`config.mk`:
```
export PLATFORM = ihp-sg13g2
export DESIGN_NAME = child_inst_sequencer
export DESIGN_NICKNAME = d
export VERILOG_FILES = /design/src/rtl/seq_pkg.sv /design/src/rtl/seq_timer.sv /design/src/rtl/child_inst_sequencer.sv
export SDC_FILE = /design/constraint.sdc
export NUM_CORES = 1
export LEC_CHECK = 0
export BUFFER_PORTS_ARGS = -buffer_cell sg13g2_buf_2
export CORE_UTILIZATION = 40
export DETAILED_ROUTE_END_ITERATION = 6
export GPL_TIMING_DRIVEN = 1
export SKIP_CTS_REPAIR_TIMING = 1
export SYNTH_ARGS = -nofsm -noshare
export SYNTH_HDL_FRONTEND = slang
export SYNTH_SLANG_ARGS = --single-unit
```
`constraint.sdc`:
```
create_clock -name clk -period 2.4 [get_ports clk]
set_input_delay 0.72 -clock clk [delete_from_list [all_inputs] [get_ports clk]]
set_output_delay 0.72 -clock clk [all_outputs]
set_load 0.02 [all_outputs]
```
`src/rtl/seq_pkg.sv`:
```
// ---------------------------------------------------------------------------
// seq_pkg
// Shared types and width helpers for the child instance sequencer.
//   seq_state_t : sequencer FSM states (IDLE, LAUNCH, WAIT, NEXT, FINISH)
//   IDX_W/CNT_W : index and pass-count widths for the default of 5 children
//   idx_width() : index width for any child count
//   cnt_width() : pass-count width for any child count
// ---------------------------------------------------------------------------
package seq_pkg;

    typedef enum logic [2:0] {
        IDLE,
        LAUNCH,
        WAIT,
        NEXT,
        FINISH
    } seq_state_t;

    // Index width. It is kept at least 1 bit so that a child count of 1
    // still produces a legal vector.
    function automatic int unsigned idx_width(input int unsigned n);
        return (n < 2) ? 1 : $clog2(n);
    endfunction

    // The pass counter must be able to hold the value n itself.
    function automatic int unsigned cnt_width(input int unsigned n);
        return $clog2(n + 1);
    endfunction

    localparam int unsigned DEFAULT_N_INST = 5;
    localparam int unsigned IDX_W          = idx_width(DEFAULT_N_INST);
    localparam int unsigned CNT_W          = cnt_width(DEFAULT_N_INST);

endpackage

```
`src/rtl/seq_timer.sv`:
```
// ---------------------------------------------------------------------------
// seq_timer
// Wait timer used while a child is being serviced.
//   clk     in  : clock, rising edge
//   rst     in  : asynchronous active-high reset
//   clear   in  : reset the count to zero on the next edge
//   enable  in  : count up by one on the next edge
//   expired out : count has reached TIMEOUT-1, which is the last waiting cycle
// ---------------------------------------------------------------------------
module seq_timer #(
    parameter int unsigned TIMEOUT = 16
) (
    input  logic clk,
    input  logic rst,
    input  logic clear,
    input  logic enable,
    output logic expired
);

    localparam int unsigned TW = (TIMEOUT < 2) ? 1 : $clog2(TIMEOUT);

    logic [TW-1:0] count;

    // The count starts at 0 in the first waiting cycle. Clear takes
    // priority over enable. Wrap-around past TIMEOUT-1 is harmless: the
    // FSM always leaves WAIT by that point.
    always_ff @(posedge clk or posedge rst) begin
        if (rst) begin
            count <= '0;
        end else if (clear) begin
            count <= '0;
        end else if (enable) begin
            count <= count + TW'(1);
        end
    end

    assign expired = (count == TW'(TIMEOUT - 1));

endmodule

```
`src/rtl/child_inst_sequencer.sv`:
```
// ---------------------------------------------------------------------------
// child_inst_sequencer
// Starts the N_INST child instances one after another. For each child, it
// waits for that child's done signal or for a timeout. It then records the
// outcome and reports the per-pass status.
//   clk            in  : clock, rising edge
//   rst            in  : asynchronous active-high reset
//   go_i           in  : start a pass (only looked at while idle)
//   abort_i        in  : end the current pass early
//   child_done_i   in  : done from each child (only the selected bit matters)
//   child_start_o  out : one-hot, one-cycle start strobe
//   busy_o         out : pass in progress (LAUNCH through FINISH)
//   done_o         out : one-cycle completion pulse
//   aborted_o      out : last pass was ended by abort_i
//   idx_o          out : index of the child being sequenced
//   timeout_mask_o out : children that timed out in the last pass
//   pass_count_o   out : children that answered done in the last pass
// ---------------------------------------------------------------------------
module child_inst_sequencer
    import seq_pkg::*;
#(
    parameter int unsigned N_INST  = 5,
    parameter int unsigned TIMEOUT = 16
) (
    input  logic                         clk,
    input  logic                         rst,
    input  logic                         go_i,
    input  logic                         abort_i,
    input  logic [N_INST-1:0]            child_done_i,
    output logic [N_INST-1:0]            child_start_o,
    output logic                         busy_o,
    output logic                         done_o,
    output logic                         aborted_o,
    output logic [$clog2(N_INST)-1:0]    idx_o,
    output logic [N_INST-1:0]            timeout_mask_o,
    output logic [$clog2(N_INST+1)-1:0]  pass_count_o
);

    localparam int unsigned IW = idx_width(N_INST);
    localparam int unsigned CW = cnt_width(N_INST);
    localparam logic [IW-1:0] LAST_IDX = IW'(N_INST - 1);

    seq_state_t        state, state_nxt;
    logic [IW-1:0]     idx, idx_nxt;
    logic [N_INST-1:0] mask, mask_nxt;
    logic [CW-1:0]     pass_cnt, pass_cnt_nxt;
    logic              aborted, aborted_nxt;
    logic              timer_clear, timer_en, timer_expired;
    logic              cur_done;

    // Only the selected child's done is relevant. A stray done from any
    // other child cannot advance the sequence.
    assign cur_done = child_done_i[idx];

    seq_timer #(
        .TIMEOUT (TIMEOUT)
    ) u_timer (
        .clk     (clk),
        .rst     (rst),
        .clear   (timer_clear),
        .enable  (timer_en),
        .expired (timer_expired)
    );

    // State and status registers. The status registers (index, mask, count
    // and aborted flag) hold their values after FINISH. They only clear when
    // the next pass is accepted.
    always_ff @(posedge clk or posedge rst) begin
        if (rst) begin
            state    <= IDLE;
            idx      <= '0;
            mask     <= '0;
            pass_cnt <= '0;
            aborted  <= 1'b0;
        end else begin
            state    <= state_nxt;
            idx      <= idx_nxt;
            mask     <= mask_nxt;
            pass_cnt <= pass_cnt_nxt;
            aborted  <= aborted_nxt;
        end
    end

    // Next-state and status updates. In WAIT, the outcome of the current
    // child is recorded before the abort is checked. As a result, a done
    // that arrives in the same cycle as an abort is still counted. A done
    // also beats a timeout in the same cycle because it is tested first.
    always_comb begin
        state_nxt    = state;
        idx_nxt      = idx;
        mask_nxt     = mask;
        pass_cnt_nxt = pass_cnt;
        aborted_nxt  = aborted;
        timer_clear  = 1'b0;
        timer_en     = 1'b0;

        case (state)
            IDLE: begin
                if (go_i) begin
                    idx_nxt      = '0;
                    mask_nxt     = '0;
                    pass_cnt_nxt = '0;
                    aborted_nxt  = 1'b0;
                    state_nxt    = LAUNCH;
                end
            end

            LAUNCH: begin
                timer_clear = 1'b1;
                state_nxt   = WAIT;
                if (abort_i) begin
                    aborted_nxt = 1'b1;
                    state_nxt   = FINISH;
                end
            end

            WAIT: begin
                timer_en = 1'b1;
                if (cur_done) begin
                    pass_cnt_nxt = pass_cnt + CW'(1);
                    state_nxt    = NEXT;
                end else if (timer_expired) begin
                    mask_nxt[idx] = 1'b1;
                    state_nxt     = NEXT;
                end
                if (abort_i) begin
                    aborted_nxt = 1'b1;
                    state_nxt   = FINISH;
                end
            end

            NEXT: begin
                if (abort_i) begin
                    aborted_nxt = 1'b1;
                    state_nxt   = FINISH;
                end else if (idx == LAST_IDX) begin
                    state_nxt = FINISH;
                end else begin
                    idx_nxt   = idx + IW'(1);
                    state_nxt = LAUNCH;
                end
            end

            FINISH: begin
                state_nxt = IDLE;
            end

            default: begin
                state_nxt = IDLE;
            end
        endcase
    end

    // The outputs are decoded from the registered state. Because of this,
    // an asynchronous reset removes a start strobe or a done pulse at once.
    assign child_start_o  = (state == LAUNCH) ? ({{(N_INST-1){1'b0}}, 1'b1} << idx) : '0;
    assign busy_o         = (state != IDLE);
    assign done_o         = (state == FINISH);
    assign aborted_o      = aborted;
    assign idx_o          = idx;
    assign timeout_mask_o = mask;
    assign pass_count_o   = pass_cnt;

endmodule

```
### Word level (Yosys, flattened, before mapping)

Index checks and enable logic that the tools add are counted.

| word-level totals | value |
|---|---|
| memories | 0 |
| ROM bits | 0 |
| word-level logic and storage cells | 70 |
| bits in latches | 0 |
| register bits after elaboration | 19 |
| bits in writable memories | 0 |

| operators by class | value |
|---|---|
| bitwise gates (word level) | 1 |
| equality and inequality tests | 14 |
| muxes and demuxes | 30 |
| divide/modulo/power cells | 0 |
| reductions and logical operators | 13 |
| add/subtract/negate cells | 3 |
| shift operators | 1 |
| multiply operators | 0 |
| magnitude comparators | 2 |

Operators with widths:

| kind | number |
|---|---|
| $mux W3 | 11 |
| $mux W5 | 4 |
| $ne A2 B2 Y1 const B | 6 |
| $pmux W3 S2 | 2 |
| $pmux W3 S4 | 1 |
| $pmux W5 S2 | 1 |
| $mux W4 | 2 |
| $reduce_and A4 Y1 | 2 |
| $reduce_bool A2 Y1 | 4 |
| $add A3 B1 Y3 const B | 2 |
| $eq A3 B2 Y1 const B | 2 |
| $eq A3 B3 Y1 const B | 2 |
| $mux W1 | 6 |
| $reduce_and A3 Y1 | 2 |
| $or A5 B5 Y5 | 1 |
| $shl A1 B3 Y5 const A | 1 |
| $add A4 B1 Y4 const B | 1 |
| $eq A4 B4 Y1 const B | 1 |
| $lt A3 B4 Y1 const B | 1 |
| $ne A4 B4 Y1 const B | 1 |
| $bmux W1 S3 | 1 |
| $demux W1 S3 | 1 |
| $eq A3 B1 Y1 const B | 1 |
| $ge A3 B1 Y1 const B | 1 |
| 7 further kinds | 7 |

### Logic depth before layout (Yosys ltp)

Gate-level depths: netlist of the first run.

| logic depth | value |
|---|---|
| depth in word-level cells | 8 |
| gate-level depth with buffers | 5 |

### By module

A second synthesis of the first run with hierarchy kept.

| unflattened totals | value |
|---|---|
| cells, all modules | 130 |
| area total of the unflattened synthesis | 2,030.3 µm² |

By module, submodules not included:

| module | cells an instance | area each (µm²) | seq. area each (µm²) | instances |
|---|---|---|---|---|
| child_inst_sequencer | 113 | 1,700.1 | 734.8 | 1 |
| seq_timer | 17 | 330.2 | 196.0 | 1 |

### Worst setup path before layout of the first run

Ideal clock, no wire load.

| timing path | value |
|---|---|
| path kind | input to register |
| start point | in child_done_i[0] |
| end point | reg mask[1] (netlist: timeout_mask_o[1]) |
| setup time | 0.133 ns |
| path slack | 0.887 ns |
| data arrival time | 1.380 ns |
| stages | 4 |
| cell sequence | mux2_1 -> a22oi_1 -> nand4_1 -> o21ai_1 |

| on the way | value |
|---|---|
| cells in the longest elaborated chain, start to end | 4 |

RTL lines:

| element | RTL line | source |
|---|---|---|
| start: declaration | child_inst_sequencer.sv:29 | `input logic [N_INST-1:0] child_done_i,` |
| $bmux W1 S3 | child_inst_sequencer.sv:53 | `assign cur_done = child_done_i[idx];` |
| $mux W1 (not written as such) | child_inst_sequencer.sv:53 |  |
| $ne A2 B2 Y1 (no line) | -- |  |
| $reduce_and A4 Y1 (no line) | -- |  |
| end signal: assignment | child_inst_sequencer.sv:78 | `mask <= mask_nxt;` |
| end: declaration | child_inst_sequencer.sv:45 | `logic [N_INST-1:0] mask, mask_nxt;` |

No other way between the ends. The select of a mux whose other input is x is not followed.
A chain may end at the register's enable or synchronous reset.

### Worst setup path in the final report of the first run

| timing path | value |
|---|---|
| start point | reg state[0] |
| end point | out child_start_o[3] |

| on the way | value |
|---|---|
| cells in the longest elaborated chain, start to end | 2 |

RTL lines:

| element | RTL line | source |
|---|---|---|
| start: declaration | child_inst_sequencer.sv:43 | `seq_state_t state, state_nxt;` |
| start signal: assignment | child_inst_sequencer.sv:76 | `state <= state_nxt;` |
| $eq A3 B1 Y1 | child_inst_sequencer.sv:156 | `assign child_start_o = (state == LAUNCH) ? ({{(N_INST-1){1'b0}}, 1'b1} << idx) : '0;` |
| $mux W5 | child_inst_sequencer.sv:156 |  |
| end: declaration | child_inst_sequencer.sv:30 | `output logic [N_INST-1:0] child_start_o,` |

No other way between the ends.

==> results of run 1 <==
==> worst max-delay path: cells and delay by family, from the launching register on <==
family | cells | cell delay, ns
and+or+nand+nor | 3 | 0.58
DFF | 1 | 0.26
buffers and inverters | 1 | 0.12
==> kinds of logic after synthesis <==
family / synth area share (%)
buffers and inverters: 3.442
xor gates and xnor gates: 0.7648
AOI/OAI and AO/OA: 14.24
DFF: 49.05
and+or+nand+nor: 28.68
muxes: 3.824
==> cell type report <==
type	instances	area [um^2]
fillers	273	2165
flip-flops and latches	19	930.8
multi-input cells	95	901.8
repair buffers	33	288.5
clock buffers	5	45.36
inverters	8	43.55
clock inverters	1	5.443
==> state kept, by name, summed over array words and instances, names as in the netlist <==
signal / flops
u_timer.count: 4
idx_o: 3
state: 3
pass_count_o: 3
aborted_o: 1
timeout_mask_o: 5
==> cells in the mapped netlist (2+ instances only) <==
library cell / n
nor3_1: 4
o21ai_1: 15
nand3_1: 6
nor2_1: 10
or4_1: 2
a22oi_1: 2
nand2_1: 17
dfrbpq_1: 19
nand4_1: 6
mux2_1: 4
and2_1: 3
nor2b_1: 3
or2_1: 3
nand2b_1: 5
inv_1: 8
a21o_1: 2
a21oi_1: 8
==> routing by layer <==
layer	global-route usage [%]	vias to the layer above	wire, um
Metal2	14.53	474	2084
Metal3	8.314	17	1746
Metal1	-	522	-
Metal5	0	-	0
Metal4	0	0	96
==> power by group <==
group          total [mW]  internal [mW]  switching, mW
Combinational       0.334          0.125          0.209
Clock               0.112         0.0427         0.0692
Sequential          0.584          0.530         0.0547
==> final timing paths <==
path | from | end | cells past startpoint | slack [ns]
max | state[0] | child_start_o[3] | 4 | 0.51
min | timeout_mask_o[4] | timeout_mask_o[4] | 2 | 0.29
min reg2reg | timeout_mask_o[4] | timeout_mask_o[4] | 2 | 0.29
max reg2reg | idx_o[2] | timeout_mask_o[0] | 4 | 1.08
min in group asynchronous | rst | timeout_mask_o[1] | 2 | 0.80
max in group asynchronous | rst | timeout_mask_o[4] | 3 | 1.28
==> per-stage QoR <==
step | instances | worst slack [ns] | cell area, um^2 | util, %
final | 161 | 0.5131 | 2215 | 50.58
after global routing | 161 | 0.3624 | 2215 | 50.58
after CTS | 161 | 0.5065 | 2215 | 50.58
after detailed placement | 155 | 0.6313 | 2165 | 49.42
after global placement | 155 | 0.7167 | 2165 | 49.42
after floorplan | 124 | 0.8873 | 1898 | -
==> out/qor.yml, run 1 <==
floorplan:
  die_h_um: 103.9
  die_area_mm2: 0.01079
  start_util_pct: 43.33
  core_mm2: 0.004380
  pin_count: 28
  die_x_um: 103.9
  n_tap_cell: 0
  rows: 17
grt:
  grt_pass1_vias: 1041
  track_usage_pct: 5.508
  antenna_found_initial: 0
  gr-total-overflow: 0
  grt_max_degree: 9
  grt_pass1_wl_um: 6458
power_and_ir_drop:
  vdd_drop_max_mv: 3.574
  power_density_mw_per_mm2: 465.1
  p_leak_nw: 141.2
  p_total_mw: 1.030
critical_path:
  crit_arrival_ns: 1.17
  worst_setup_path_start_kind: "flip-flop"
  max_stage_delay_ns: 0.26
  slowest_stage: "dfrbpq_1"
  cp_data_required_time_ns: 1.68
  path_cells: "nor2b_1 > nand2_1 > nor2_1 > buf_2"
  end_kind: "primary output"
  crit_fanout: 7
  path_class: "flip-flop to primary output"
job:
  maxCapViolations: 0
cells_and_area:
  layout.cells.most_common: "buf_2"
  drive_gt1_share_pct: 19.88
  antennaDiodeCount: 0
  synthToLayoutAreaGrowth_pct: 16.73
  final_cell_mix: "buf_2 (32), dfrbpq_1 (19), nand2_1 (17), o21ai_1 (15), nor2_1 (10)"
  nNetsFinal: 171
timing:
  skew_ns: 0.01254
  hold_viol_final: 0
  setup_tns_ns: 0
  layout_min_cycle_time_ns: 1.887
  finalSetupViolCount: 0
  fmax_ghz: 0.5300
  holdWs_ns: 0.2905
  slew_headroom_pct: 87.00
  worst_pin_slew_ns: 0.3260
  min_period_over_period_pct: 78.62
  fanout_violations: 0
  rsz0062_at_grt: "false"
  finalMaxSlewViolations: 0
place:
  dp_hpwl_um: 3099
  gp_congestion: 0.4700
  portBuffers: 27
routing:
  drt_first_pass_iters: 4
  final_antenna_net_count: 0
  drc: 0
  via_per_inst: 6.292
  wl_um: 3926
  via_count: 1013
  wl_per_cell_um: 24.39
  first_iter_violations: 62
cts:
  clk_pin_slew_ns: 0.06
  cts_buffers: 5
  cts-root-buf: "buf_2"
  clock_latency_ns: 0.20
  cts_tree: "built"
  clk_path_buf_depth: 2
  htreeDepth: 2
  cts.sinks: 19
yosys:
  synth_top_area_share_pct: 49.05
  ys_types: 24
  synth_nets: 133
  syn_area_mm2: 0.001898
  syn_inst: 124
  seq_area_frac_synth_pct: 49.05
  syn_area_per_cell_um2: 15.31
  yosys_warnings: 1
  synth_top_area_cell: "dfrbpq_1"
  ys_ff_latch: 19
  synthTopCellsByArea: "dfrbpq_1 (49%), o21ai_1 (7.2%), nand2_1 (6.5%), a21oi_1 (3.8%), mux2_1 (3.8%)"
  yosys_most_used_dff: "dfrbpq_1"
status:
  status: "completed"
worst_hold_path:
  min_path_type: "flip-flop to flip-flop"
No activity file was read; power rests on OpenSTA's default activity.
==> run 2, diff against run 1 <==
==> constraint.sdc (replaced) <==
create_clock -name clk -period 1.95 [get_ports clk]
set_input_delay 0.585 -clock clk [delete_from_list [all_inputs] [get_ports clk]]
set_output_delay 0.585 -clock clk [all_outputs]
set_load 0.02 [all_outputs]
==> out/qor.yml, run 2 (synthesis gave the netlist of run 1 again) <==
timing:
  fanout_violations: 0  # unchanged
  skew_ns: 0.01006  # was 0.01254 ns
  worst_pin_slew_ns: 0.3198  # was 0.3260 ns
  finalMaxSlewViolations: 0  # unchanged
  slew_headroom_pct: 87.25  # was 87.00%
  hold_viol_final: 0  # unchanged
  fmax_ghz: 0.5791
  layout_min_cycle_time_ns: 1.727
  min_period_over_period_pct: 88.56
  finalSetupViolCount: 0  # unchanged
  holdWs_ns: 0.2882  # was 0.2905 ns
  rsz0062_at_grt: "false"  # unchanged
  setup_tns_ns: 0  # unchanged
critical_path:
  end_kind: "primary output"  # unchanged
  worst_setup_path_start_kind: "flip-flop"  # unchanged
  crit_arrival_ns: 1.14  # was 1.17 ns
  path_class: "flip-flop to primary output"  # unchanged
  cp_data_required_time_ns: 1.36  # was 1.68 ns
  crit_fanout: 7  # unchanged
floorplan:
  die_x_um: 103.9  # unchanged
  die_area_mm2: 0.01079  # unchanged
  die_h_um: 103.9  # unchanged
  start_util_pct: 43.33  # unchanged
  n_tap_cell: 0  # unchanged
  rows: 17  # unchanged
  core_mm2: 0.004380  # unchanged
  pin_count: 28  # unchanged
cts:
  clk_path_buf_depth: 2  # unchanged
  cts.sinks: 19  # unchanged
  htreeDepth: 2  # unchanged
  cts_tree: "built"  # unchanged
  clock_latency_ns: 0.19  # was 0.20 ns
  cts_buffers: 5  # unchanged
  clk_pin_slew_ns: 0.06  # about the same
  cts-root-buf: "buf_2"  # unchanged
routing:
  drc: 0  # unchanged
  final_antenna_net_count: 0  # unchanged
  wl_metal2_um: 2085  # was 2084 um
  routed.top_layer: "Metal4"  # unchanged
  via_count: 1020  # was 1013
  wl_per_cell_um: 23.98  # was 24.39 um
  via_per_inst: 6.296  # was 6.292
  wl_um: 3884  # was 3926 um
  wl_metal3_um: 1745  # was 1746 um
  route.metal4.wl_um: 53  # was 96 um
  drt_first_pass_iters: 4  # unchanged
  first_iter_violations: 58  # was 62
grt:
  grt_pass1_vias: 1014  # was 1041
  antenna_found_initial: 0  # unchanged
  grt_max_degree: 9  # unchanged
  track_usage_pct: 5.324  # was 5.508%
  gr-total-overflow: 0  # unchanged
  grt_pass1_wl_um: 6278  # was 6458 um
power_and_ir_drop:
  vdd_drop_max_mv: 3.256  # was 3.574 mV
  p_leak_nw: 142.9  # was 141.2 nW
  power_density_mw_per_mm2: 571.4  # was 465.1 mW/mm^2
place:
  dp_hpwl_um: 3106  # was 3099 um
  portBuffers: 27  # unchanged
  gp_congestion: 0.4705  # was 0.4700
  dp_cells: 156  # was 155
status:
  status: "completed"  # unchanged
cells_and_area:
  final_cell_mix: "buf_2 (32), dfrbpq_1 (19), nand2_1 (17), o21ai_1 (15), nor2_1 (10)"  # unchanged
  layout.cells.most_common: "buf_2"  # unchanged
  antennaDiodeCount: 0  # unchanged
  synthToLayoutAreaGrowth_pct: 17.11  # was 16.73%
  nFillCells: 262  # was 273
  stdcell_count: 162  # was 161
  drive_gt1_share_pct: 19.75  # was 19.88%
  largest_reg_flops: 5  # unchanged
  nNetsFinal: 172  # was 171
worst_hold_path:
  min_path_type: "flip-flop to flip-flop"  # unchanged
job:
  maxCapViolations: 0  # unchanged
==> run 2: cell types whose count changed in the layout (fill, tap and decap cells not counted), sizes merged <==
cell / before / now
buf: 38 / 39
==> run 2: worst paths after layout <==
check,start,endpoint,slack [ns],cells after the start
min,timeout_mask_o[0],timeout_mask_o[0],0.29,2
min in group asynchronous,rst,timeout_mask_o[3],0.67,2
max in group asynchronous,rst,state[1],0.97,3
max reg2reg,idx_o[1],timeout_mask_o[3],0.59,5
max,state[0],child_start_o[0],0.22,4
min reg2reg,timeout_mask_o[0],timeout_mask_o[0],0.29,2
==> run 2: critical path, cell delays in order, from the launching register on <==
cell,delay (ns)
dfrbpq_1,0.26
nor2b_1,0.19
nand2_1,0.24
nor2_1,0.12
buf_2,0.13
==> run 2: per-layer routing <==
metal   vias up  GRT usage, %
Metal4        0             0
Metal5        -             0
Metal2      478         13.54
Metal3       18         8.415
Metal1      524             -
==> run 2: cell type report <==
type / count / area [um^2] / share of cell area, %
sequential: 19 / 930.8 / 41.88
multi-input combinational: 95 / 901.8 / 40.57
timing repair buffer: 34 / 295.7 / 13.31
clock buffer: 5 / 45.36 / 2.041
inverter: 8 / 43.55 / 1.959
clock inverter: 1 / 5.443 / 0.2449
==> run 2: report_power, final <==
part | total, mW | internal (mW) | switching (mW)
registers | 0.718 | 0.652 | 0.0661
logic | 0.418 | 0.158 | 0.260
clock network | 0.134 | 0.0525 | 0.0811
total | 1.27 | 0.863 | 0.407
==> run 2: stage by stage <==
stage	setup WS, ns	power, mW	utilization (%)	instance area [um^2]
6_report	0.2231	1.270	50.75	2223
5_1_grt	0.1029	1.351	50.75	2223
4_1_cts	0.2038	1.276	50.75	2223
3_5_place_dp	0.3167	1.144	49.59	2172
3_3_place_gp	0.4018	1.130	49.59	2172
2_1_floorplan	0.5723	0.9844	-	1898
==> run 3, diff against run 2 <==
--- a/config.mk
+++ b/config.mk
@@ -7,9 +7,11 @@
 export LEC_CHECK = 0
 export BUFFER_PORTS_ARGS = -buffer_cell sg13g2_buf_2
 export CORE_UTILIZATION = 40
+export CTS_CLUSTER_DIAMETER = 60
 export DETAILED_ROUTE_END_ITERATION = 6
 export GPL_TIMING_DRIVEN = 1
 export SKIP_CTS_REPAIR_TIMING = 1
 export SYNTH_ARGS = -nofsm -noshare
 export SYNTH_HDL_FRONTEND = slang
+export SYNTH_HIERARCHICAL = 1
 export SYNTH_SLANG_ARGS = --single-unit
==> constraint.sdc (replaced) <==
create_clock -name clk -period 1.95 [get_ports clk]
set_input_delay 0.585 -clock clk [delete_from_list [all_inputs] [get_ports clk]]
set_output_delay 0.585 -clock clk [all_outputs]
set_load 0.005 [all_outputs]
==> out/qor.yml, run 3 <==
cells_and_area:
  synthToLayoutAreaGrowth_pct: 12.78  # was 17.11%
  drive_gt1_share_pct: 20.12  # was 19.75%
  final_cell_mix: "buf_2 (27), dfrbpq_1 (19), inv_1 (15), nor2_1 (15), nand2_1 (12)"  # was buf_2 (32), dfrbpq_1 (19), nand2_1 (17), o21ai_1 (15), nor2_1 (10)
  design_area_mm2: 0.002290  # was 0.002223 mm^2
  largest_reg_flops: 5  # unchanged
  seqCellArea_um2: 930.8  # unchanged
  antennaDiodeCount: 0  # unchanged
  nFillCells: 297  # was 262
  layout.cells.most_common: "buf_2"  # unchanged
  nNetsFinal: 174  # was 172
  multi_input_area_um2: 916.3  # was 901.8 um^2
timing:
  skew_ns: 0.004538  # was 0.01006 ns
  layout_min_cycle_time_ns: 1.699  # was 1.727 ns
  fmax_ghz: 0.5885  # was 0.5791 GHz
  min_period_over_period_pct: 87.14  # was 88.56%
  rsz0062_at_grt: "false"  # unchanged
  fanout_violations: 0  # unchanged
  setup_tns_ns: 0  # unchanged
  worst_pin_slew_ns: 0.2818  # was 0.3198 ns
  slew_headroom_pct: 88.76  # was 87.25%
  hold_viol_final: 0  # unchanged
  finalMaxSlewViolations: 0  # unchanged
  finalSetupViolCount: 0  # unchanged
critical_path:
  crit_fanout: 7  # unchanged
  slowest_stage: "nand3b_1"  # was dfrbpq_1
  path_cells: "inv_1 > nand3b_1 > nor4_1 > buf_2"  # was nor2b_1 > nand2_1 > nor2_1 > buf_2
  end_kind: "primary output"  # unchanged
  max_stage_delay_ns: 0.28  # was 0.26 ns
  path_class: "flip-flop to primary output"  # unchanged
  crit_arrival_ns: 1.11  # was 1.14 ns
  worst_setup_path_start_kind: "flip-flop"  # unchanged
  cp_data_required_time_ns: 1.36  # about the same
routing:
  wl_metal3_um: 1724  # was 1745 um
  first_iter_violations: 107  # was 58
  wl_per_cell_um: 24.12  # was 23.98 um
  drt_first_pass_iters: 4  # unchanged
  final_antenna_net_count: 0  # unchanged
  route.metal4.wl_um: 57  # was 53 um
  via_count: 1001  # was 1020
  wl_um: 3956  # was 3884 um
  drc: 0  # unchanged
  wl_metal2_um: 2174  # was 2085 um
  via_per_inst: 6.104  # was 6.296
cts:
  clk_pin_slew_ns: 0.04  # was 0.06 ns
  htreeDepth: 2  # unchanged
  clk_path_buf_depth: 2  # unchanged
  cts.sinks: 19  # unchanged
  cts-root-buf: "buf_4"  # was buf_2
  cts_tree: "built"  # unchanged
  clock_latency_ns: 0.19  # about the same
  cts_buffers: 5  # unchanged
yosys:
  ys_types: 28  # was 24
  synth_nets: 139  # was 133
  ys_ff_latch: 19  # unchanged
  synth_comb_area_leader: "simple AND/OR/NAND/NOR gates"  # unchanged
  syn_area_per_cell_um2: 15.62  # was 15.31 um^2
  yosys.area_share.xor_xnor_pct: 2.860  # was 0.7648%
  synth-simple-area-share_pct: 25.56  # was 28.68%
  synth_top_area_share_pct: 45.85  # was 49.05%
  yosys_most_used_dff: "dfrbpq_1"  # unchanged
  syn_inst: 130  # was 124
  syn_area_mm2: 0.002030  # was 0.001898 mm^2
  seq_area_frac_synth_pct: 45.85  # was 49.05%
  synth_most_common_cell: "dfrbpq_1"  # unchanged
  synth_commonest_cells: "dfrbpq_1 (19), nor2_1 (15), inv_1 (14), nand2_1 (12), o21ai_1 (10)"  # was dfrbpq_1 (19), nand2_1 (17), o21ai_1 (15), nor2_1 (10)
  yosys_warnings: 4  # was 1
  synth-compound-area-share_pct: 12.24  # was 14.24%
  synthMuxAreaShare_pct: 4.468  # was 3.824%
  synthTopCellsByArea: "dfrbpq_1 (46%), nor2_1 (5.4%), mux2_1 (4.5%), o21ai_1 (4.5%), nand2_1 (4.3%)"  # was dfrbpq_1 (49%), o21ai_1 (7.2%), nand2_1 (6.5%), a21oi_1 (3.8%), mux2_1 (3.8%)
  synth_top_area_cell: "dfrbpq_1"  # unchanged
floorplan:
  die_h_um: 106.2  # was 103.9 um
  start_util_pct: 42.29  # was 43.33%
  core_mm2: 0.004801  # was 0.004380 mm^2
  rows: 18  # was 17
  n_tap_cell: 0  # unchanged
  pin_count: 28  # unchanged
  die_x_um: 106.2  # was 103.9 um
  die_area_mm2: 0.01129  # was 0.01079 mm^2
power_and_ir_drop:
  power_density_mw_per_mm2: 534.8  # was 571.4 mW/mm^2
  p_leak_nw: 165.2  # was 142.9 nW
  vdd_drop_max_mv: 3.806  # was 3.256 mV
grt:
  grt_pass1_wl_um: 6199  # was 6278 um
  antenna_found_initial: 0  # unchanged
  gr-total-overflow: 0  # unchanged
  grt_pass1_vias: 995  # was 1014
  grt_max_degree: 9  # unchanged
  track_usage_pct: 5.206  # was 5.324%
place:
  placed_area_mm2: 0.002212  # was 0.002172 mm^2
  portBuffers: 27  # unchanged
  dp_hpwl_um: 3187  # was 3106 um
  gp_congestion: 0.4514  # was 0.4705
status:
  status: "completed"  # unchanged
job:
  maxCapViolations: 0  # unchanged
worst_hold_path:
  min_path_type: "flip-flop to flip-flop"  # unchanged
[run 3: cell types whose count changed in the layout (fill, tap and decap cells not counted), moves of 2 or more]
cell	change
inv_1	+6
buf_2	-5
buf_4	+5
nand2_1	-5
nor2_1	+5
o21ai_1	-5
nand2b_1	-4
xor2_1	+3
a21o_1	+2
nand3b_1	+2
nor3_1	-2
or2_1	-2
[run 3: worst paths after layout]
path,from,endpoint,slack [ns],depth (start not counted)
setup reg to reg,idx_o[1],pass_count_o[1],0.74,5
hold / removal,timeout_mask_o[4],timeout_mask_o[4],0.29,2
hold reg to reg,timeout_mask_o[4],timeout_mask_o[4],0.29,2
min in group asynchronous,rst,u_timer/count[2],0.67,2
max in group asynchronous,rst,timeout_mask_o[1],1.00,3
setup / recovery,state[2],child_start_o[0],0.25,4
[run 3: cell families (layout without fill, tap and decap cells)]
kind of cell	after synthesis	after routing
and+or+nand+nor	58	58
AOI/OAI and AO/OA	25	25
DFF	19	19
buffers and inverters	19	53
muxes	5	5
xor gates and xnor gates	4	4
[run 3: final cells by class]
| class | count | area share, % |
|---|---|---|
| clock buffer | 5 | 3.170 |
| inverter | 14 | 3.328 |
| clock inverter | 1 | 0.2377 |
| multi-input combinational | 92 | 40.02 |
| timing repair buffer | 33 | 12.60 |
| sequential | 19 | 40.65 |
[run 3: metrics by stage]
step           setup slack (ns)  hold WS, ns  instances  total power [mW]  util (%)
2_1_floorplan            0.7461       0.2697        130            0.9359         -
5_1_grt                  0.1170       0.3025        164             1.302     47.69
4_1_cts                  0.2473       0.2883        164             1.237     47.69
6_report                 0.2507       0.2896        164             1.225     47.69
3_3_place_gp             0.5325       0.2739        158             1.038     46.07
3_5_place_dp             0.4709       0.2769        158             1.047     46.07
[run 3: power by group]
part	total [mW]	internal (mW)	switching (mW)
combinational	0.339	0.145	0.194
clock	0.187	0.0958	0.0906
sequential	0.699	0.641	0.0583
total	1.22	0.881	0.343
[run 3: layer usage]
layer,vias to the layer above,GRT usage (%),share of wire [%]
Metal1,526,-,-
Metal2,460,14.39,55
Metal3,15,7.319,44
Metal4,0,0,1.4
Metal5,-,0,0
[run 3: critical path, delay by kind of cell (launching register included)]
kind | cells | cell delay [ns]
buf+inv | 2 | 0.25
flops | 1 | 0.22
simple gates | 2 | 0.46
